This run uses the ASAP7 PDK with modified .lib files. The gates' delay, capacitance and power values were changed, so the results differ from those of the original ASAP7. The other PDK files (.lef, .gds, wire RC) are unchanged.

[src/rtl/sync_debounce.sv]
// sync_debounce: multi-channel input conditioner.
// Each channel is synchronised through a STAGES-deep flop chain and then
// debounced. The filtered level only changes after the synchronised input
// has disagreed with it for FILTER_CYCLES+1 consecutive cycles. Level changes
// raise one-cycle rise/fall pulses and set bits in a sticky event mask that
// a consumer clears with evt_valid/evt_ready.

module sync_debounce #(
    parameter int               WIDTH         = 4,
    parameter int               STAGES        = 2,
    parameter int               FILTER_CYCLES = 3,
    parameter logic [WIDTH-1:0] RESET_VALUE   = '0
) (
    input  logic             clk,
    input  logic             reset,
    input  logic [WIDTH-1:0] async_in,
    output logic [WIDTH-1:0] sync_out,
    output logic [WIDTH-1:0] filt_out,
    output logic [WIDTH-1:0] rise,
    output logic [WIDTH-1:0] fall,
    output logic             evt_valid,
    input  logic             evt_ready,
    output logic [WIDTH-1:0] evt_mask
);

    // Counter must hold the value FILTER_CYCLES; keep at least one bit so
    // the FILTER_CYCLES=0 configuration still has a legal vector.
    localparam int CNT_W = (FILTER_CYCLES < 1) ? 1 : $clog2(FILTER_CYCLES + 1);
    localparam logic [CNT_W-1:0] CNT_MAX = CNT_W'(FILTER_CYCLES);

    // Synchroniser chain, index 0 is the first flop after the async input.
    logic [WIDTH-1:0] sync_r [STAGES];

    // Debounce state.
    logic [CNT_W-1:0] cnt_r     [WIDTH];
    logic [CNT_W-1:0] cnt_nxt_s [WIDTH];
    logic [WIDTH-1:0] filt_r;
    logic [WIDTH-1:0] filt_nxt_s;
    logic [WIDTH-1:0] change_s;

    // Edge pulses and event handshake state.
    logic [WIDTH-1:0] rise_r;
    logic [WIDTH-1:0] fall_r;
    logic [WIDTH-1:0] mask_r;
    logic [WIDTH-1:0] mask_nxt_s;
    logic             valid_r;
    logic             ack_s;

    // Shift each channel through the synchroniser; reset loads the idle level.
    always_ff @(posedge clk) begin
        if (reset) begin
            for (int s = 0; s < STAGES; s++) begin
                sync_r[s] <= RESET_VALUE;
            end
        end else begin
            sync_r[0] <= async_in;
            for (int s = 1; s < STAGES; s++) begin
                sync_r[s] <= sync_r[s-1];
            end
        end
    end

    assign sync_out = sync_r[STAGES-1];

    // Per-channel run-length of disagreement; a matching cycle drops any
    // partial glitch, and a full run commits the new level.
    always_comb begin
        change_s = {WIDTH{1'b0}};
        for (int i = 0; i < WIDTH; i++) begin
            cnt_nxt_s[i] = cnt_r[i];
            if (sync_out[i] == filt_r[i]) begin
                cnt_nxt_s[i] = {CNT_W{1'b0}};
            end else if (cnt_r[i] == CNT_MAX) begin
                cnt_nxt_s[i] = {CNT_W{1'b0}};
                change_s[i]  = 1'b1;
            end else begin
                cnt_nxt_s[i] = cnt_r[i] + CNT_W'(1);
            end
        end
    end

    // A committed change simply flips the filtered bit.
    assign filt_nxt_s = filt_r ^ change_s;

    // Acknowledge drops the old mask, but changes landing on the same edge
    // are OR-ed in afterwards so they are never lost.
    always_comb begin
        ack_s = valid_r & evt_ready;
        if (ack_s) begin
            mask_nxt_s = change_s;
        end else begin
            mask_nxt_s = mask_r | change_s;
        end
    end

    // Debounce counters.
    always_ff @(posedge clk) begin
        if (reset) begin
            for (int i = 0; i < WIDTH; i++) begin
                cnt_r[i] <= {CNT_W{1'b0}};
            end
        end else begin
            for (int i = 0; i < WIDTH; i++) begin
                cnt_r[i] <= cnt_nxt_s[i];
            end
        end
    end

    // Filtered level, edge pulses and event mask all update on the same edge.
    always_ff @(posedge clk) begin
        if (reset) begin
            filt_r  <= RESET_VALUE;
            rise_r  <= {WIDTH{1'b0}};
            fall_r  <= {WIDTH{1'b0}};
            mask_r  <= {WIDTH{1'b0}};
            valid_r <= 1'b0;
        end else begin
            filt_r  <= filt_nxt_s;
            rise_r  <= change_s & filt_nxt_s;
            fall_r  <= change_s & ~filt_nxt_s;
            mask_r  <= mask_nxt_s;
            valid_r <= |mask_nxt_s;
        end
    end

    assign filt_out  = filt_r;
    assign rise      = rise_r;
    assign fall      = fall_r;
    assign evt_mask  = mask_r;
    assign evt_valid = valid_r;

endmodule

[config.mk]
export PLATFORM = asap7
export DESIGN_NAME = sync_debounce
export DESIGN_NICKNAME = d
export VERILOG_FILES = /design/src/rtl/sync_debounce.sv
export SDC_FILE = /design/constraint.sdc
export NUM_CORES = 1
export LEC_CHECK = 0
export BUFFER_PORTS_ARGS = -buffer_cell BUFx3_ASAP7_75t_R
export CAP_MARGIN = 30
export CORE_MARGIN = 1.2
export CORE_UTILIZATION = 60
export CORNER = TC
export CTS_BUF_LIST = BUFx8_ASAP7_75t_R
export DETAILED_ROUTE_END_ITERATION = 7
export GPL_ROUTABILITY_DRIVEN = 0
export PLACE_DENSITY = 0.92
export SYNTH_ARGS = -nofsm -noshare
export SYNTH_HDL_FRONTEND = slang
export SYNTH_SLANG_ARGS = --single-unit
export TC_NLDM_LIB_FILES = /design/modified/asap7sc7p5t_AO_RVT_TT_nldm_211120.lib /design/modified/asap7sc7p5t_INVBUF_RVT_TT_nldm_220122.lib /design/modified/asap7sc7p5t_OA_RVT_TT_nldm_211120.lib /design/modified/asap7sc7p5t_SIMPLE_RVT_TT_nldm_211120.lib /design/modified/asap7sc7p5t_SEQ_RVT_TT_nldm_220123.lib
[constraint.sdc]
# times in ps, capacitances in fF
create_clock -name clk -period 486 [get_ports clk]
set_input_delay 24.3 -clock clk [delete_from_list [all_inputs] [get_ports clk]]
set_output_delay 24.3 -clock clk [all_outputs]
set_load 0.5 [all_outputs]
[asap7_excerpts/config.mk]
# From asap7/config.mk (excerpt)
# The design's config.mk overrides what is set with ?=.
export DONT_USE_CELLS          = *x1p*_ASAP7* *xp*_ASAP7*
export DONT_USE_CELLS          += SDF* ICG*
export PLACE_DENSITY ?= 0.60
export MIN_ROUTING_LAYER       ?= M2
export MIN_CLK_ROUTING_LAYER   ?= M4
export MAX_ROUTING_LAYER       ?= M7
[asap7_excerpts/tech.lef]
# From asap7/lef/asap7_tech_1x_201209.lef (excerpt)
LAYER M1
  TYPE ROUTING ;
  DIRECTION VERTICAL ;
  PITCH 0.036 ;
  WIDTH 0.018 ;
END M1
LAYER M2
  TYPE ROUTING ;
  DIRECTION HORIZONTAL ;
  WIDTH 0.018 ;
  PITCH 0.045 0.036 ;
END M2
LAYER M3
  TYPE ROUTING ;
  DIRECTION VERTICAL ;
  PITCH 0.036 ;
  WIDTH 0.018 ;
END M3
LAYER M4
  TYPE ROUTING ;
  DIRECTION HORIZONTAL ;
  PITCH 0.048 ;
  WIDTH 0.024 ;
END M4
LAYER M5
  TYPE ROUTING ;
  DIRECTION VERTICAL ;
  PITCH 0.048 ;
  WIDTH 0.024 ;
END M5
LAYER M6
  TYPE ROUTING ;
  DIRECTION HORIZONTAL ;
  PITCH 0.064 ;
  WIDTH 0.032 ;
END M6
LAYER M7
  TYPE ROUTING ;
  DIRECTION VERTICAL ;
  PITCH 0.064 ;
  WIDTH 0.032 ;
  TYPE ROUTING ;
  DIRECTION VERTICAL ;
END M7
# From asap7/lef/asap7sc7p5t_28_R_1x_220121a.lef (excerpt)
SITE asap7sc7p5t
  CLASS CORE ;
  SIZE 0.054 BY 0.270 ;
END asap7sc7p5t
[asap7_excerpts/setRC.tcl]
# From asap7/setRC.tcl (excerpt)
# kohm/um and fF/um, for estimates until the routed wires are extracted.
set_layer_rc -layer M2 -resistance 4.62311E-02 -capacitance 1.84542E-01
set_layer_rc -layer M3 -resistance 3.63251E-02 -capacitance 1.53955E-01
set_layer_rc -layer M4 -resistance 2.03083E-02 -capacitance 1.89434E-01
set_layer_rc -layer M5 -resistance 1.93005E-02 -capacitance 1.71593E-01
set_layer_rc -layer M6 -resistance 1.18619E-02 -capacitance 1.76146E-01
set_layer_rc -layer M7 -resistance 1.25311E-02 -capacitance 1.47030E-01
set_wire_rc -signal -resistance 3.23151E-02 -capacitance 1.73323E-01
set_wire_rc -clock -resistance 5.13971E-02 -capacitance 1.44549E-01
[asap7_excerpts/modified/cells.lib]
/* Modified .lib (not the original ASAP7 values) */
/* Excerpt of the modified library that the flow read. It holds, for a selection of cell families,
   the type with the most total area after synthesis of run 1. Some cells of the worst setup path
   after layout of run 1 are included. Some of that path's arcs have their delay table, with only
   the index points near the path's slews and loads. Of an arc's conditions, only those that set its
   delay on the path are kept. Further tables are examples, with their first few index points only.
   Units and nominal conditions, the same in each file, are given once. Other cells, attributes and
   tables are omitted. */
/* /design/modified/asap7sc7p5t_AO_RVT_TT_nldm_211120.lib (modified) */
library (asap7sc7p5t_AO_RVT_TT_nldm_211120) {
  delay_model : table_lookup;
  capacitive_load_unit (1,ff);
  leakage_power_unit : "1pW";
  time_unit : "1ps";
  voltage_unit : "1V";
  input_threshold_pct_fall : 50;
  input_threshold_pct_rise : 50;
  nom_voltage : 0.7;
  output_threshold_pct_fall : 50;
  output_threshold_pct_rise : 50;
  slew_lower_threshold_pct_fall : 10;
  slew_lower_threshold_pct_rise : 10;
  slew_upper_threshold_pct_fall : 90;
  slew_upper_threshold_pct_rise : 90;
  lu_table_template (delay_template_7x7_x1) {
    variable_1 : input_net_transition;
    variable_2 : total_output_net_capacitance;
  }
  cell (AO222x2_ASAP7_75t_R) {
    area : 0.17496;
    pin (Y) {
      direction : output;
      function : "(A1 * A2) + (B1 * B2) + (C1 * C2)";
      max_capacitance : 92.16;
      timing () {
        related_pin : "B2";
        timing_sense : positive_unate;
        timing_type : combinational;
        when : "(A1 * !A2 * B1 * C1 * !C2)";
        cell_fall (delay_template_7x7_x1) {
          index_1 ("20, 40, 80");
          index_2 ("1.44, 2.88");
          values ( \
            "49.8647, 54.6532", \
            "55.453, 60.2574", \
            "65.4913, 70.3706" \
          );
        }
      }
    }
    pin (A1) {
      direction : input;
      capacitance : 0.717826;
      rise_capacitance : 0.7084;
      fall_capacitance : 0.717826;
    }
    pin (A2) {
      direction : input;
      capacitance : 0.674212;
      rise_capacitance : 0.674205;
      fall_capacitance : 0.674212;
    }
    pin (B1) {
      direction : input;
      capacitance : 0.713161;
      rise_capacitance : 0.70447;
      fall_capacitance : 0.713161;
    }
    pin (B2) {
      direction : input;
      capacitance : 0.65375;
      rise_capacitance : 0.65375;
      fall_capacitance : 0.6521;
    }
    pin (C1) {
      direction : input;
      capacitance : 0.771779;
      rise_capacitance : 0.771779;
      fall_capacitance : 0.7706;
    }
    pin (C2) {
      direction : input;
      capacitance : 0.714981;
      rise_capacitance : 0.714981;
      fall_capacitance : 0.705561;
    }
  }
  cell (AOI21x1_ASAP7_75t_R) {
    area : 0.11664;
    leakage_power () {
      value : 95.2193;
    }
    pin (Y) {
      direction : output;
      function : "(!A1 * !B) + (!A2 * !B)";
      max_capacitance : 23.04;
    }
    pin (A1) {
      direction : input;
      capacitance : 1.4574;
      rise_capacitance : 1.43947;
      fall_capacitance : 1.4574;
    }
    pin (A2) {
      direction : input;
      capacitance : 1.26191;
      rise_capacitance : 1.26191;
      fall_capacitance : 1.26083;
    }
    pin (B) {
      direction : input;
      capacitance : 1.48602;
      rise_capacitance : 1.48602;
      fall_capacitance : 1.48344;
    }
  }
}
/* /design/modified/asap7sc7p5t_INVBUF_RVT_TT_nldm_220122.lib (modified) */
library (asap7sc7p5t_INVBUF_RVT_TT_nldm_211120) {
  lu_table_template (delay_template_7x7_x1) {
    variable_1 : input_net_transition;
    variable_2 : total_output_net_capacitance;
  }
  power_lut_template (power_template_7x7_x1) {
    variable_1 : input_transition_time;
    variable_2 : total_output_net_capacitance;
  }
  cell (BUFx2_ASAP7_75t_R) {
    area : 0.0729;
    leakage_power () {
      value : 80.4913;
    }
    pin (Y) {
      direction : output;
      function : "A";
      max_capacitance : 92.16;
      timing () {
        related_pin : "A";
        timing_sense : positive_unate;
        timing_type : combinational;
        cell_rise (delay_template_7x7_x1) {
          index_1 ("5, 10, 20");
          index_2 ("1.44, 2.88");
          values ( \
            "21.938, 26.2332", \
            "24.2409, 28.4458", \
            "28.4259, 32.6592" \
          );
        }
      }
    }
    pin (A) {
      direction : input;
      capacitance : 0.678534;
      rise_capacitance : 0.678534;
      fall_capacitance : 0.678472;
    }
  }
  cell (INVx1_ASAP7_75t_R) {
    area : 0.04374;
    leakage_power () {
      value : 36.3227;
    }
    pin (Y) {
      direction : output;
      function : "!A";
      max_capacitance : 46.08;
      timing () {
        related_pin : "A";
        timing_sense : negative_unate;
        timing_type : combinational;
        cell_rise (delay_template_7x7_x1) {
          index_1 ("5, 10");
          index_2 ("0.72, 1.44");
          values ( \
            "8.63394, 12.3016", \
            "10.8742, 14.5199" \
          );
        }
      }
      internal_power () {
        related_pin : "A";
        rise_power (power_template_7x7_x1) {
          index_1 ("5, 10");
          index_2 ("0.72, 1.44");
          values ( \
            "0.170206, 0.17466", \
            "0.162732, 0.166933" \
          );
        }
      }
    }
    pin (A) {
      direction : input;
      capacitance : 0.644725;
      rise_capacitance : 0.644725;
      fall_capacitance : 0.644433;
    }
  }
}
/* /design/modified/asap7sc7p5t_OA_RVT_TT_nldm_211120.lib (modified) */
library (asap7sc7p5t_OA_RVT_TT_nldm_211120) {
  lu_table_template (delay_template_7x7_x1) {
    variable_1 : input_net_transition;
    variable_2 : total_output_net_capacitance;
  }
  cell (OA211x2_ASAP7_75t_R) {
    area : 0.11664;
    leakage_power () {
      value : 98.2365;
    }
    pin (Y) {
      direction : output;
      function : "(A1 * B * C) + (A2 * B * C)";
      max_capacitance : 92.16;
    }
    pin (A1) {
      direction : input;
      capacitance : 0.610115;
      rise_capacitance : 0.603904;
      fall_capacitance : 0.610115;
    }
    pin (A2) {
      direction : input;
      capacitance : 0.646135;
      rise_capacitance : 0.645814;
      fall_capacitance : 0.646135;
    }
    pin (B) {
      direction : input;
      capacitance : 0.492265;
      rise_capacitance : 0.492265;
      fall_capacitance : 0.484436;
    }
    pin (C) {
      direction : input;
      capacitance : 0.505567;
      rise_capacitance : 0.505567;
      fall_capacitance : 0.49482;
    }
  }
  cell (OA31x2_ASAP7_75t_R) {
    area : 0.2187;
    pin (Y) {
      direction : output;
      function : "(A1 * B1) + (A2 * B1) + (A3 * B1)";
      max_capacitance : 92.16;
      timing () {
        related_pin : "A3";
        timing_sense : positive_unate;
        timing_type : combinational;
        cell_fall (delay_template_7x7_x1) {
          index_1 ("5, 10, 20");
          index_2 ("1.44, 2.88, 5.76");
          values ( \
            "41.9596, 48.2194, 58.4895", \
            "44.118, 50.3981, 60.6952", \
            "49.1541, 55.4049, 65.7084" \
          );
        }
      }
    }
    pin (A1) {
      direction : input;
      capacitance : 1.1022;
      rise_capacitance : 1.08195;
      fall_capacitance : 1.1022;
    }
    pin (A2) {
      direction : input;
      capacitance : 1.1079;
      rise_capacitance : 1.08968;
      fall_capacitance : 1.1079;
    }
    pin (A3) {
      direction : input;
      capacitance : 1.32955;
      rise_capacitance : 1.32955;
      fall_capacitance : 1.32771;
    }
    pin (B1) {
      direction : input;
      capacitance : 0.62725;
      rise_capacitance : 0.62725;
      fall_capacitance : 0.617561;
    }
  }
}
/* /design/modified/asap7sc7p5t_SIMPLE_RVT_TT_nldm_211120.lib (modified) */
library (asap7sc7p5t_SIMPLE_RVT_TT_nldm_211120) {
  lu_table_template (delay_template_7x7_x1) {
    variable_1 : input_net_transition;
    variable_2 : total_output_net_capacitance;
  }
  power_lut_template (power_template_7x7_x1) {
    variable_1 : input_transition_time;
    variable_2 : total_output_net_capacitance;
  }
  cell (AND2x2_ASAP7_75t_R) {
    area : 0.08748;
    leakage_power () {
      value : 160.271;
    }
    pin (Y) {
      direction : output;
      function : "(A * B)";
      max_capacitance : 92.16;
      timing () {
        related_pin : "A";
        timing_sense : positive_unate;
        timing_type : combinational;
        cell_rise (delay_template_7x7_x1) {
          index_1 ("5, 10");
          index_2 ("1.44, 2.88, 5.76");
          values ( \
            "33.7492, 39.9725, 50.7849", \
            "35.8529, 42.0574, 52.9115" \
          );
        }
      }
    }
    pin (A) {
      direction : input;
      capacitance : 0.420494;
      rise_capacitance : 0.420494;
      fall_capacitance : 0.40899;
    }
    pin (B) {
      direction : input;
      capacitance : 0.4579;
      rise_capacitance : 0.457642;
      fall_capacitance : 0.4579;
    }
  }
  cell (NAND2x1_ASAP7_75t_R) {
    area : 0.08748;
    leakage_power () {
      value : 52.0042;
    }
    pin (Y) {
      direction : output;
      function : "(!A) + (!B)";
      max_capacitance : 46.08;
      timing () {
        related_pin : "A";
        timing_sense : negative_unate;
        timing_type : combinational;
        cell_rise (delay_template_7x7_x1) {
          index_1 ("5, 10, 20");
          index_2 ("0.72, 1.44");
          values ( \
            "11.4148, 14.6754", \
            "13.3018, 16.6694", \
            "17.3258, 20.63" \
          );
        }
      }
    }
    pin (A) {
      direction : input;
      capacitance : 0.851557;
      rise_capacitance : 0.851557;
      fall_capacitance : 0.820415;
    }
    pin (B) {
      direction : input;
      capacitance : 0.851685;
      rise_capacitance : 0.850405;
      fall_capacitance : 0.851685;
    }
  }
  cell (NOR2x1_ASAP7_75t_R) {
    area : 0.08748;
    leakage_power () {
      value : 73.0359;
    }
    pin (Y) {
      direction : output;
      function : "(!A * !B)";
      max_capacitance : 46.08;
      timing () {
        related_pin : "B";
        timing_sense : negative_unate;
        timing_type : combinational;
        cell_fall (delay_template_7x7_x1) {
          index_1 ("40, 80");
          index_2 ("1.44, 2.88, 5.76, 11.52");
          values ( \
            "33.668, 45.0714, 62.5973, 94.7176", \
            "44.6521, 60.3796, 83.7685, 119.913" \
          );
        }
      }
    }
    pin (A) {
      direction : input;
      capacitance : 0.921251;
      rise_capacitance : 0.886644;
      fall_capacitance : 0.921251;
    }
    pin (B) {
      direction : input;
      capacitance : 0.935806;
      rise_capacitance : 0.935806;
      fall_capacitance : 0.933533;
    }
  }
  cell (OR5x1_ASAP7_75t_R) {
    area : 0.11664;
    leakage_power () {
      value : 69.1399;
    }
    pin (Y) {
      direction : output;
      function : "(A) + (B) + (C) + (D) + (E)";
      max_capacitance : 46.08;
      timing () {
        related_pin : "A";
        timing_sense : positive_unate;
        timing_type : combinational;
        cell_rise (delay_template_7x7_x1) {
          index_1 ("5, 10");
          index_2 ("0.72, 1.44");
          values ( \
            "23.3232, 27.887", \
            "25.7648, 30.2924" \
          );
        }
      }
    }
    pin (A) {
      direction : input;
      capacitance : 0.449495;
      rise_capacitance : 0.449495;
      fall_capacitance : 0.448308;
    }
    pin (B) {
      direction : input;
      capacitance : 0.40861;
      rise_capacitance : 0.398596;
      fall_capacitance : 0.40861;
    }
    pin (C) {
      direction : input;
      capacitance : 0.407165;
      rise_capacitance : 0.396864;
      fall_capacitance : 0.407165;
    }
    pin (D) {
      direction : input;
      capacitance : 0.407713;
      rise_capacitance : 0.397626;
      fall_capacitance : 0.407713;
    }
    pin (E) {
      direction : input;
      capacitance : 0.440171;
      rise_capacitance : 0.429353;
      fall_capacitance : 0.440171;
    }
  }
  cell (XOR2x2_ASAP7_75t_R) {
    area : 0.16038;
    leakage_power () {
      value : 260.832;
    }
    pin (Y) {
      direction : output;
      function : "(A * !B) + (!A * B)";
      max_capacitance : 92.16;
      timing () {
        related_pin : "A";
        timing_sense : positive_unate;
        timing_type : combinational;
        when : "!B";
        cell_rise (delay_template_7x7_x1) {
          index_1 ("5, 10, 20");
          index_2 ("1.44, 2.88");
          values ( \
            "29.3406, 34.3166", \
            "30.8771, 35.8497", \
            "33.7261, 38.6755" \
          );
        }
      }
      internal_power () {
        related_pin : "B";
        when : "!A";
        rise_power (power_template_7x7_x1) {
          index_1 ("5, 10");
          index_2 ("1.44, 2.88, 5.76");
          values ( \
            "0.219845, 0.226721, 0.23551", \
            "0.216734, 0.223989, 0.2329" \
          );
        }
      }
    }
    pin (A) {
      direction : input;
      capacitance : 1.18788;
      rise_capacitance : 1.0825;
      fall_capacitance : 1.18788;
    }
    pin (B) {
      direction : input;
      capacitance : 1.25392;
      rise_capacitance : 1.25392;
      fall_capacitance : 1.24399;
    }
  }
}
/* /design/modified/asap7sc7p5t_SEQ_RVT_TT_nldm_220123.lib (modified) */
library (asap7sc7p5t_SEQ_RVT_TT_nldm_220123) {
  lu_table_template (delay_template_7x7) {
    variable_1 : input_net_transition;
    variable_2 : total_output_net_capacitance;
  }
  power_lut_template (passive_power_template_7x1) {
    variable_1 : input_transition_time;
  }
  cell (DFFHQNx1_ASAP7_75t_R) {
    area : 0.2916;
    leakage_power () {
      value : 218.25;
    }
    pin (QN) {
      direction : output;
      function : "IQN";
      max_capacitance : 46.08;
      timing () {
        related_pin : "CLK";
        timing_sense : non_unate;
        timing_type : rising_edge;
        cell_rise (delay_template_7x7) {
          index_1 ("10, 20");
          index_2 ("2.88, 5.76");
          values ( \
            "67.5706, 82.207", \
            "71.1553, 85.7929" \
          );
        }
      }
    }
    pin (CLK) {
      direction : input;
      capacitance : 0.59342;
      rise_capacitance : 0.593084;
      fall_capacitance : 0.59342;
      internal_power () {
        when : "(!D * !QN)";
        fall_power (passive_power_template_7x1) {
          index_1 ("5, 10, 20");
          values ( \
            "0.659913, 0.655966, 0.649182" \
          );
        }
      }
    }
    pin (D) {
      direction : input;
      capacitance : 0.698528;
      rise_capacitance : 0.698528;
      fall_capacitance : 0.694632;
    }
    ff (IQN,IQNN) {
      clocked_on : "CLK";
      next_state : "!D";
    }
  }
}
The following results are with the modified .lib, not the original.
==> Cells and area after synthesis of run 1, for the excerpt's cell types <==
{ "synth_cells_by_type": {"columns": ["cell", "n", "area_um2"], "rows": [
  ["DFFHQNx1", 33, 9.623],
  ["INVx1", 28, 1.225],
  ["XOR2x2", 7, 1.123],
  ["OR5x1", 7, 0.816],
  ["NOR2x1", 9, 0.787],
  ["NAND2x1", 7, 0.612],
  ["AOI21x1", 5, 0.583],
  ["AND2x2", 6, 0.525],
  ["OA211x2", 4, 0.467],
  ["BUFx2", 5, 0.364],
  ["OA31x2", 1, 0.219],
  ["AO222x2", 1, 0.175],
  ["other types (9)", 17, 1.852],
  ["total", 130, 18.371]
]} }

==> Worst setup path after layout of run 1, arc by arc <==
Loads are pin plus wire capacitance. Wire resistance can move a delay away from a plain table lookup.
{ "layout_launch": {"path_type": "register to register", "launch_clock_arrival_ps": 63.0} }
{ "layout_arcs": {"columns": ["cell", "pins", "edge_in_out", "wire_delay_in_ps", "input_slew_ps", "fanout", "load_cap_fF", "cell_delay_ps", "t_out_ps"], "rows": [
  ["DFFHQNx1", "CLK -> QN", "rise -> rise", 0.0, 18.5, 5, 4.21, 77.2, 140.2],
  ["NOR2x1", "B -> Y", "rise -> fall", 0.2, 54.5, 4, 3.70, 56.0, 196.5],
  ["AO222x2", "B2 -> Y", "fall -> fall", 0.4, 65.0, 1, 1.64, 62.3, 259.2],
  ["OA31x2", "A3 -> Y", "fall -> fall", 0.2, 18.2, 1, 0.84, 45.7, 305.0]
]} }
{ "layout_path_end": {"t_arrival_ps": 305.1, "t_required_ps": 541.6, "setup_slack_ps": 236.5} }

The following results are with the modified .lib, not the original.
==> impl_metrics.env, run 1 <==
export IMPL_status="completed"
export IMPL_synth_top_cell_by_area="DFFHQNx1"
export IMPL_syn_to_final_growth_pct=23.4
export IMPL_path_clk_slew_ps=19
export IMPL_crit_path_start_kind="flop"
export IMPL_worstHoldPathType="input port to flop"
export IMPL_synth_cells=130
export IMPL_critPathArrivalTime_ps=305
export IMPL_grt_ovfl_total=0
export IMPL_num_nets_final=170
export IMPL_synth_compound_area_frac=0.0984
export IMPL_maxSlewViolCount=0
export IMPL_clock_root_buffer="BUFx8"
export IMPL_synth_comb_area_leader="simple AND/OR/NAND/NOR gates"
export IMPL_rows=19
export IMPL_wl_per_cell_um=1.47
export IMPL_drive_above_1_share=0.380
export IMPL_wl_um=295
export IMPL_leakage_uw=0.0174
export IMPL_synth_seq_cells=33
export IMPL_setup_viol=0
export IMPL_insertion_delay_ps=64
export IMPL_dieHeight_um=7.93
export IMPL_grt_pass1_vias=1124
export IMPL_synth_async_reset_ratio=0
export IMPL_post_dp_hpwl_um=212
export IMPL_worst_slew_pin_slew_ps=77.5
export IMPL_syn_mean_instance_area_um2=0.141
export IMPL_synthFlopType="DFFHQNx1"
export IMPL_tns_ps=0
export IMPL_io_pins=28
export IMPL_grt_setup_unrepaired="no"
export IMPL_cp_slowest_cell="DFFHQNx1"
export IMPL_n_fill_cell=130
export IMPL_clk_path_buf_depth=2
export IMPL_synth_area_um2=18.4
export IMPL_ant_nets=0
export IMPL_htree_levels=2
export IMPL_synth_distinct_cells=21
export IMPL_start_util=0.657
export IMPL_ys_top_cells_by_count="33 x DFFHQNx1, 28 x INVx1, 9 x NOR2x1"
export IMPL_routed_via_density=5.61
export IMPL_vdd_ir_drop_max_uv=4110
export IMPL_drv_cap=0
export IMPL_yosysWarnings=1
export IMPL_hold_ws_ps=6.09
export IMPL_synth_xor_area_frac=0.0706
export IMPL_hold_viol_final=0
export IMPL_num_vias=1128
export IMPL_critPathMaxStageDelay_ps=77
export IMPL_cpLargestDelayFamily="compound AO/OA/AOI/OAI gates"
export IMPL_synth_simple_area_share=0.206
export IMPL_end_kind="flop"
export IMPL_antennaDiodeCount=0
export IMPL_min_period_ps=249
export IMPL_post_route_period_util=0.513
export IMPL_max_freq_mhz=4010
export IMPL_drt_pass1_iterations=2
export IMPL_p_per_area_mw_per_mm2=7430
export IMPL_critPathBufInv=0
export IMPL_port_buffers=27
export IMPL_grt_max_degree=18
export IMPL_fp_dieArea_um2=62.9
export IMPL_yosys_area_top_type_share=0.524
export IMPL_die_w_um=7.93
export IMPL_cts_tree="done"
export IMPL_post_route_drc_count=0
export IMPL_crit_type="flop to flop"
export IMPL_core_area_um2=28.0
export IMPL_cp_required_ps=542
export IMPL_post_synth_top_count_cell="DFFHQNx1"
export IMPL_cp_max_fo=5
export IMPL_synthesis_nets=137
export IMPL_synth_area_leaders="DFFHQNx1 52%, INVx1 6.7%, XOR2x2 6.1%"
export IMPL_cts_made_buffers=5
export IMPL_clock_sinks=33
export IMPL_grt_use_total=0.0657
export IMPL_seq_area_frac_synth=0.524
export IMPL_synthAdderAreaFrac=0
export IMPL_cp_cell_sequence="NOR2x1 -> AO222x2 -> OA31x2"
export IMPL_slew_headroom=0.758
export IMPL_grt_pass1_wl_um=488
export IMPL_drt_first_iter_violations=16
export IMPL_fin_skew_ps=3.14
final timing paths:
path                startpoint      endpoint  slack (ps)  cells after the start
hold reg to reg   sync_r[0][2]  sync_r[0][6]          62                      1
setup / recovery   cnt_r[1][0]     evt_valid         237                      3
hold / removal       evt_ready   evt_mask[2]           6                      3
setup reg to reg   cnt_r[1][0]     evt_valid         237                      3
power breakdown:
part	switching (µW)	internal, µW	leakage [µW]	total [µW]
sequential	1.30	93.4	0.00692	94.7
combinational	3.34	3.76	0.00974	7.11
clock	31.3	35.4	0.000759	66.7
total	36.0	133	0.0174	169
metrics by stage:
stage	instance area [µm²]	utilization	cells	power (µW)	setup WS, ps
finish	22.7	0.810	201	169	237
global route	22.7	0.810	201	172	230
CTS	22.7	0.810	201	169	238
detailed placement	21.3	0.762	189	105	239
global placement	21.3	0.762	189	104	244
floorplan	18.4	-	130	103	246
layout by cell type, fill, tap and decap left out:
master | Yosys | routed
DFFHQNx1 | 33 | 33
INVx1 | 28 | 29
BUFx3 | 0 | 27
NOR2x1 | 9 | 9
XOR2x2 | 7 | 7
NAND2x1 | 7 | 7
OR5x1 | 7 | 7
AND3x1 | 6 | 6
AND2x2 | 6 | 6
AOI21x1 | 5 | 5
BUFx8 | 0 | 5
BUFx2 | 5 | 5
OA211x2 | 4 | 4
AO21x1 | 3 | 3
INVx2 | 2 | 3
OR5x2 | 1 | 1
XNOR2x1 | 1 | 1
NOR3x2 | 1 | 1
OA21x2 | 1 | 1
AND4x1 | 1 | 1
AO222x2 | 1 | 1
OA31x2 | 1 | 1
worst reg2reg max path, delay by kind of cell (launching register included):
family          cells  stage delay (ps)
flops               1               77
compound gates      2              109
simple gates        1               56
area by class of cell:
cell class,instances,area (µm²),share of cell area
Clock inverter,2,0.102,0.00450
Tap cell,38,1.11,0.0489
Sequential cell,33,9.62,0.424
Timing Repair Buffer,32,2.73,0.120
Clock buffer,5,0.875,0.0386
Multi-Input combinational cell,61,6.90,0.304
Inverter,30,1.34,0.0592
repair_timing:
item,4_1_cts,5_1_grt
setup endpoints to repair,0,0
resized for setup,0,0
hold endpoints to repair,7,0
hold buffers,5,0
setup buffers,0,0
per-layer routing:
| metal | vias up | global-route usage | wire, µm | part of all wire |
|---|---|---|---|---|
| M4 | 21 | 0.0376 | 35 | 0.12 |
| M6 | 0 | 0 | 0 | 0 |
| M5 | 0 | 0.0427 | 20 | 0.068 |
| M1 | 471 | - | - | - |
| M2 | 561 | 0.103 | 90 | 0.31 |
| M3 | 75 | 0.139 | 150 | 0.51 |
| M7 | - | 0 | 0 | 0 |
logic make-up (layout without fill, tap and decap cells):
group | after synthesis | in the layout
compound gates | 15 | 15
xor+xnor | 8 | 8
buf+inv | 36 | 69
flops | 33 | 33
simple gates | 38 | 38
registers in the layout (all words and copies together), names as in the netlist:
register,cells
cnt_r,8
sync_r,8
evt_mask,4
fall,4
filt_out,4
rise,4
evt_valid,1
Note: power is estimated with default switching activity, not from simulation.
==> run 2, diff against run 1 <==
CORE_UTILIZATION = 56   (was 60)
PLACE_DENSITY = 0.87   (was 0.92)
clock period = 230 ps   (was 486 ps; I/O delays follow)
The following results are with the modified .lib, not the original.
==> run 2 against run 1 <==
Compared with the run above:
- register-to-register slack got worse by 240 ps
- design area rose by 6.6%
- total power grew 120%
- largest cell class unchanged
- fmax up 7.3%
- the flow now finishes with violations (negative setup slack)
- clock power rose by 120%
- cell count is 8.0% higher
- first-iteration DRC count down 56%
- combinational power increased to 2.7 times the previous value
- via count is 6.2% higher
- sequential power up 110%
- core utilization down 2.1 points
==> impl_metrics.env, run 2 (synthesis gave the netlist of run 1 again) <==
export IMPL_status="complete, but fails checks"
export IMPL_violations="negative setup slack"
export IMPL_worst_slew_pin_slew_ps=74.9
export IMPL_fin_skew_ps=3.44
export IMPL_comb_power_share=0.052
export IMPL_post_dp_hpwl_um=225
export IMPL_grt_setup_unrepaired="yes"
export IMPL_grt_busiest_layer="M3"
export IMPL_dp_cells=204
export IMPL_routed_via_density=5.52
export IMPL_io_pins=28
export IMPL_wl_m2_um=101
export IMPL_p_total_uw=365
export IMPL_slew_headroom=0.766
export IMPL_hold_start="async_in[1]"
export IMPL_path_clk_slew_ps=20
export IMPL_final_area_um2=24.2
export IMPL_drt_pass1_iterations=2
export IMPL_crit_path_start_kind="flop"
export IMPL_syn_to_final_growth_pct=31.6
export IMPL_antennaDiodeCount=0
export IMPL_insertion_delay_ps=64
export IMPL_cp_cell_sequence="XNOR2x1 -> NOR3x2 -> OA31x2"
export IMPL_ant_nets=0
export IMPL_clockPowerShare=0.402
export IMPL_wl_per_cell_um=1.35
export IMPL_maxSlewViolCount=0
export IMPL_final_common_cell="BUFx3"
export IMPL_critPathArrivalTime_ps=281
export IMPL_power_frac_seq=0.546
export IMPL_use_m2=0.0979
export IMPL_reg2reg_depth=3
export IMPL_core_area_um2=30.6
export IMPL_grt_use_m4=0.0375
export IMPL_crit_start="filt_out[3]"
export IMPL_end_kind="flop"
export IMPL_setup_viol=1
export IMPL_placed_area_um2=22.5
export IMPL_cts_tree="done"
export IMPL_num_nets_final=184
export IMPL_drt_first_iter_violations=7
export IMPL_clock_sinks=33
export IMPL_top_regs="cnt_r (8), sync_r (8)"
export IMPL_vdd_ir_drop_max_uv=9390
export IMPL_grt_pass1_vias=1153
export IMPL_critPathMaxStageDelay_ps=73
export IMPL_clock_root_buffer="BUFx8"
export IMPL_cellInternalPower_uw=285
export IMPL_grt_use_total=0.0580
export IMPL_rows=20
export IMPL_clk_path_buf_depth=2
export IMPL_num_vias=1198
export IMPL_hold_path_depth=3
export IMPL_mostFrequentLayoutCells="40 x BUFx3, 33 x DFFHQNx1, 28 x INVx1"
export IMPL_crit_type="flop to flop"
export IMPL_post_route_drc_count=0
export IMPL_stdcell_count=217
export IMPL_fp_dieArea_um2=66.0
export IMPL_wl_um=294
export IMPL_start_util=0.600
export IMPL_p_sw_frac=0.219
export IMPL_post_route_period_util=1.01
export IMPL_grt_ovfl_total=0
export IMPL_r2r_start="filt_out[3]"
export IMPL_p_per_area_mw_per_mm2=15100
export IMPL_cp_slowest_cell="DFFHQNx1"
export IMPL_min_period_ps=233
export IMPL_grtUsagem3=0.125
export IMPL_cts_made_buffers=5
export IMPL_wl_m3_um=153
export IMPL_port_buffers=27
export IMPL_worstHoldPathType="input port to flop"
export IMPL_drive_above_1_share=0.452
export IMPL_fin_ws_ps=-2.54
export IMPL_hold_viol_final=0
export IMPL_grt_pass1_wl_um=493
export IMPL_max_freq_mhz=4300
export IMPL_cp_max_fo=3
export IMPL_tns_ps=-2.54
export IMPL_grt_max_degree=17
export IMPL_wl_m4_um=27
export IMPL_cp_required_ps=278
export IMPL_rrSetupSlack_ps=-3
export IMPL_htree_levels=2
export IMPL_drv_cap=0
export IMPL_dieHeight_um=8.13
export IMPL_netSwitchingPower_uw=79.8
export IMPL_leakage_uw=0.0189
export IMPL_die_w_um=8.13
## run 2: per-stage QoR
step | hold WS, ps | utilization | setup slack (ps)
6_report | 4.21 | 0.790 | -2.54
5_1_grt | 3.48 | 0.790 | -9.29
4_1_cts | 4.19 | 0.788 | -2.09
3_5_place_dp | 50.9 | 0.736 | -2.59
3_3_place_gp | 50.5 | 0.736 | 1.94
2_1_floorplan | 29.3 | - | -1.95
## run 2: layout make-up
cell class | count | area [µm²]
clock buffer | 5 | 0.875
clock inverter | 2 | 0.160
fill | 136 | 6.44
inverter | 30 | 1.34
multi-input combinational | 61 | 7.07
sequential | 33 | 9.62
tap | 40 | 1.17
timing repair buffer | 46 | 3.94
## run 2: worst max-delay path, delay by kind of cell, from the launching register on
family / cells / cell delay [ps]
flip-flops: 1 / 73
AO/OA/AOI/OAI: 1 / 61
XOR/XNOR: 1 / 49
AND/OR/NAND/NOR: 1 / 34
## run 2: routing by layer
metal	part of all wire	vias up
M2	0.34	616
M3	0.52	64
M6	0	0
M1	-	500
M5	0.041	0
M7	0	-
M4	0.092	18
## run 2: power groups by stage
stage	logic, µW	registers (µW)	clock network [µW]
floorplan	9.80	207	0
global placement	17.0	207	0
detailed placement	17.3	207	0
CTS	19.1	199	147
global route	20.0	199	153
finish	19.1	199	147
## run 2: final timing paths
kind / end
min reg2reg: sync_r[0][7]
max: evt_valid
min: sync_r[0][1]
max reg2reg: evt_valid
## run 2: repair_timing
item	4_1_cts	5_1_grt
hold endpoints to repair	11	0
hold buffers	6	0
endpoints found under the setup margin	1	2
gates resized for setup	2	1
setup buffers	0	0
==> run 3, diff against run 2 <==
CELL_PAD_IN_SITES_DETAIL_PLACEMENT = 1   (was unset)
CELL_PAD_IN_SITES_GLOBAL_PLACEMENT = 1   (was unset)
CORE_UTILIZATION = 45   (was 56)
SETUP_SLACK_MARGIN = 40.0   (was unset)
The following results are with the modified .lib, not the original.
==> run 3 against run 2 <==
Compared with the run above:
- total power rose by 1.6%
- combinational power grew 15%
- register-to-register slack improved by 4 ps
- count of clock-buffer cells in the layout is the same
- the flow now finishes without violations
- sequential power about the same
- non-clock buffer count up 8
- global-route usage increased by 0.70 points
- critical path depth stayed put
- clock power hardly changed
==> impl_metrics.env, run 3 (synthesis gave the netlist of run 1 again) <==
export IMPL_slew_headroom=0.781
export IMPL_mostFrequentLayoutCells="44 x BUFx3, 31 x DFFHQNx1, 20 x INVx1"
export IMPL_fin_skew_ps=3.08
export IMPL_vdd_ir_drop_max_uv=5240
export IMPL_netSwitchingPower_uw=84.2
export IMPL_leakage_uw=0.0209
export IMPL_placed_area_um2=23.1
export IMPL_clock_root_buffer="BUFx8"
export IMPL_cp_cell_sequence="XOR2x2 -> AO222x2 -> OA31x2"
export IMPL_routed_via_density=5.46
export IMPL_cts_made_buffers=5
export IMPL_final_common_cell="BUFx3"
export IMPL_dieHeight_um=8.79
export IMPL_cts_tree="done"
export IMPL_ant_nets=0
export IMPL_critPathArrivalTime_ps=278
export IMPL_end_kind="flop"
export IMPL_wl_per_cell_um=1.69
export IMPL_clock_sinks=33
export IMPL_grt_setup_unrepaired="yes"
export IMPL_post_route_drc_count=0
export IMPL_cp_max_fo=3
export IMPL_critPathMaxStageDelay_ps=73
export IMPL_grt_use_total=0.0651
export IMPL_htree_levels=2
export IMPL_fp_dieArea_um2=77.2
export IMPL_post_route_period_util=0.995
export IMPL_wl_m2_um=145
export IMPL_syn_to_final_growth_pct=40.8
export IMPL_cellInternalPower_uw=287
export IMPL_rows=23
export IMPL_p_total_uw=371
export IMPL_drt_pass1_iterations=2
export IMPL_final_core_util=0.659
export IMPL_p_sw_frac=0.227
export IMPL_final_area_um2=25.9
export IMPL_cp_slowest_cell="DFFHQNx1"
export IMPL_grt_ovfl_total=0
export IMPL_comb_power_share=0.059
export IMPL_top_regs="cnt_r (8), sync_r (8)"
export IMPL_clockPowerShare=0.403
export IMPL_clk_path_buf_depth=2
export IMPL_p_per_area_mw_per_mm2=14300
export IMPL_tns_ps=0
export IMPL_crit_path_start_kind="flop"
export IMPL_num_nets_final=192
export IMPL_insertion_delay_ps=64
export IMPL_drive_above_1_share=0.565
export IMPL_max_freq_mhz=4370
export IMPL_min_period_ps=229
export IMPL_io_pins=28
export IMPL_wl_m3_um=215
export IMPL_maxSlewViolCount=0
export IMPL_grt_pass1_wl_um=615
export IMPL_start_util=0.468
export IMPL_worstHoldPathType="input port to flop"
export IMPL_num_vias=1266
export IMPL_status="completed"
export IMPL_antennaDiodeCount=0
export IMPL_crit_type="flop to flop"
export IMPL_path_clk_slew_ps=20
export IMPL_worst_slew_pin_slew_ps=70.0
export IMPL_wl_um=392
export IMPL_post_dp_hpwl_um=263
export IMPL_grt_pass1_vias=1345
export IMPL_setup_viol=0
export IMPL_port_buffers=27
export IMPL_cp_required_ps=279
export IMPL_wl_m4_um=18
export IMPL_drt_first_iter_violations=8
export IMPL_die_w_um=8.79
export IMPL_core_area_um2=39.2
export IMPL_critPathBufInv=0
export IMPL_drv_cap=0
export IMPL_cpLargestDelayFamily="compound AO/OA/AOI/OAI gates"
export IMPL_grt_max_degree=17
export IMPL_hold_viol_final=0
export IMPL_power_frac_seq=0.537
==> run 3: cell types whose count changed in the layout (fill, tap and decap cells not counted), sizes merged <==
cell	previous run	this run
INV	32	33
BUF	51	59
==> run 3: path summary, 6_finish.rpt <==
kind                                     end  depth (start not counted)  slack (ps)    startpoint
worst min-delay path            sync_r[0][2]                          3           4   async_in[2]
worst min register to register  sync_r[0][4]                          1          63  sync_r[0][0]
worst max-delay path               evt_valid                          3           1   filt_out[2]
worst max register to register     evt_valid                          3           1   filt_out[2]
==> run 3: power by group through the flow <==
stage          combinational [µW]  clock, µW  sequential [µW]
2_1_floorplan                9.82          0              207
3_3_place_gp                 17.2          0              207
3_5_place_dp                 17.5          0              207
4_1_cts                      20.6        150              199
5_1_grt                      23.2        157              199
6_report                     22.0        150              199
==> run 3: metrics by stage <==
step / worst slack [ps] / hold slack, ps / cells
2_1_floorplan: -1.88 / 29.3 / 130
3_3_place_gp: 4.10 / 50.4 / 212
3_5_place_dp: 1.37 / 50.7 / 212
4_1_cts: 4.28 / 3.98 / 232
5_1_grt: -4.37 / 3.81 / 232
6_report: 1.16 / 4.50 / 232
==> run 3: cell type report <==
type,count,area (µm²)
Sequential cell,33,9.65
Timing Repair Buffer,54,4.87
Clock buffer,5,0.875
Inverter,30,1.52
Tap cell,46,1.34
Fill cell,294,13.4
Multi-Input combinational cell,61,7.42
Clock inverter,3,0.190
==> run 3: layer usage <==
metal | share of wire | up-vias | global-route usage
M4 | 0.046 | 22 | 0.0272
M3 | 0.55 | 43 | 0.143
M7 | 0 | - | 0
M2 | 0.37 | 684 | 0.120
M1 | - | 517 | -
M6 | 0 | 0 | 0
M5 | 0.033 | 0 | 0.0256
==> run 3: worst min-delay path, delay by kind of cell <==
family,cells,cell delay (ps)
and+or+nand+nor,1,31
buffers and inverters,2,40
==> run 3: what timing repair did <==
item,CTS,global route
resized for setup,11,12
hold buffers,6,0
endpoints found under the hold margin,10,0
pin swaps,18,12
setup buffers,6,0
endpoints found under the setup margin,35,37
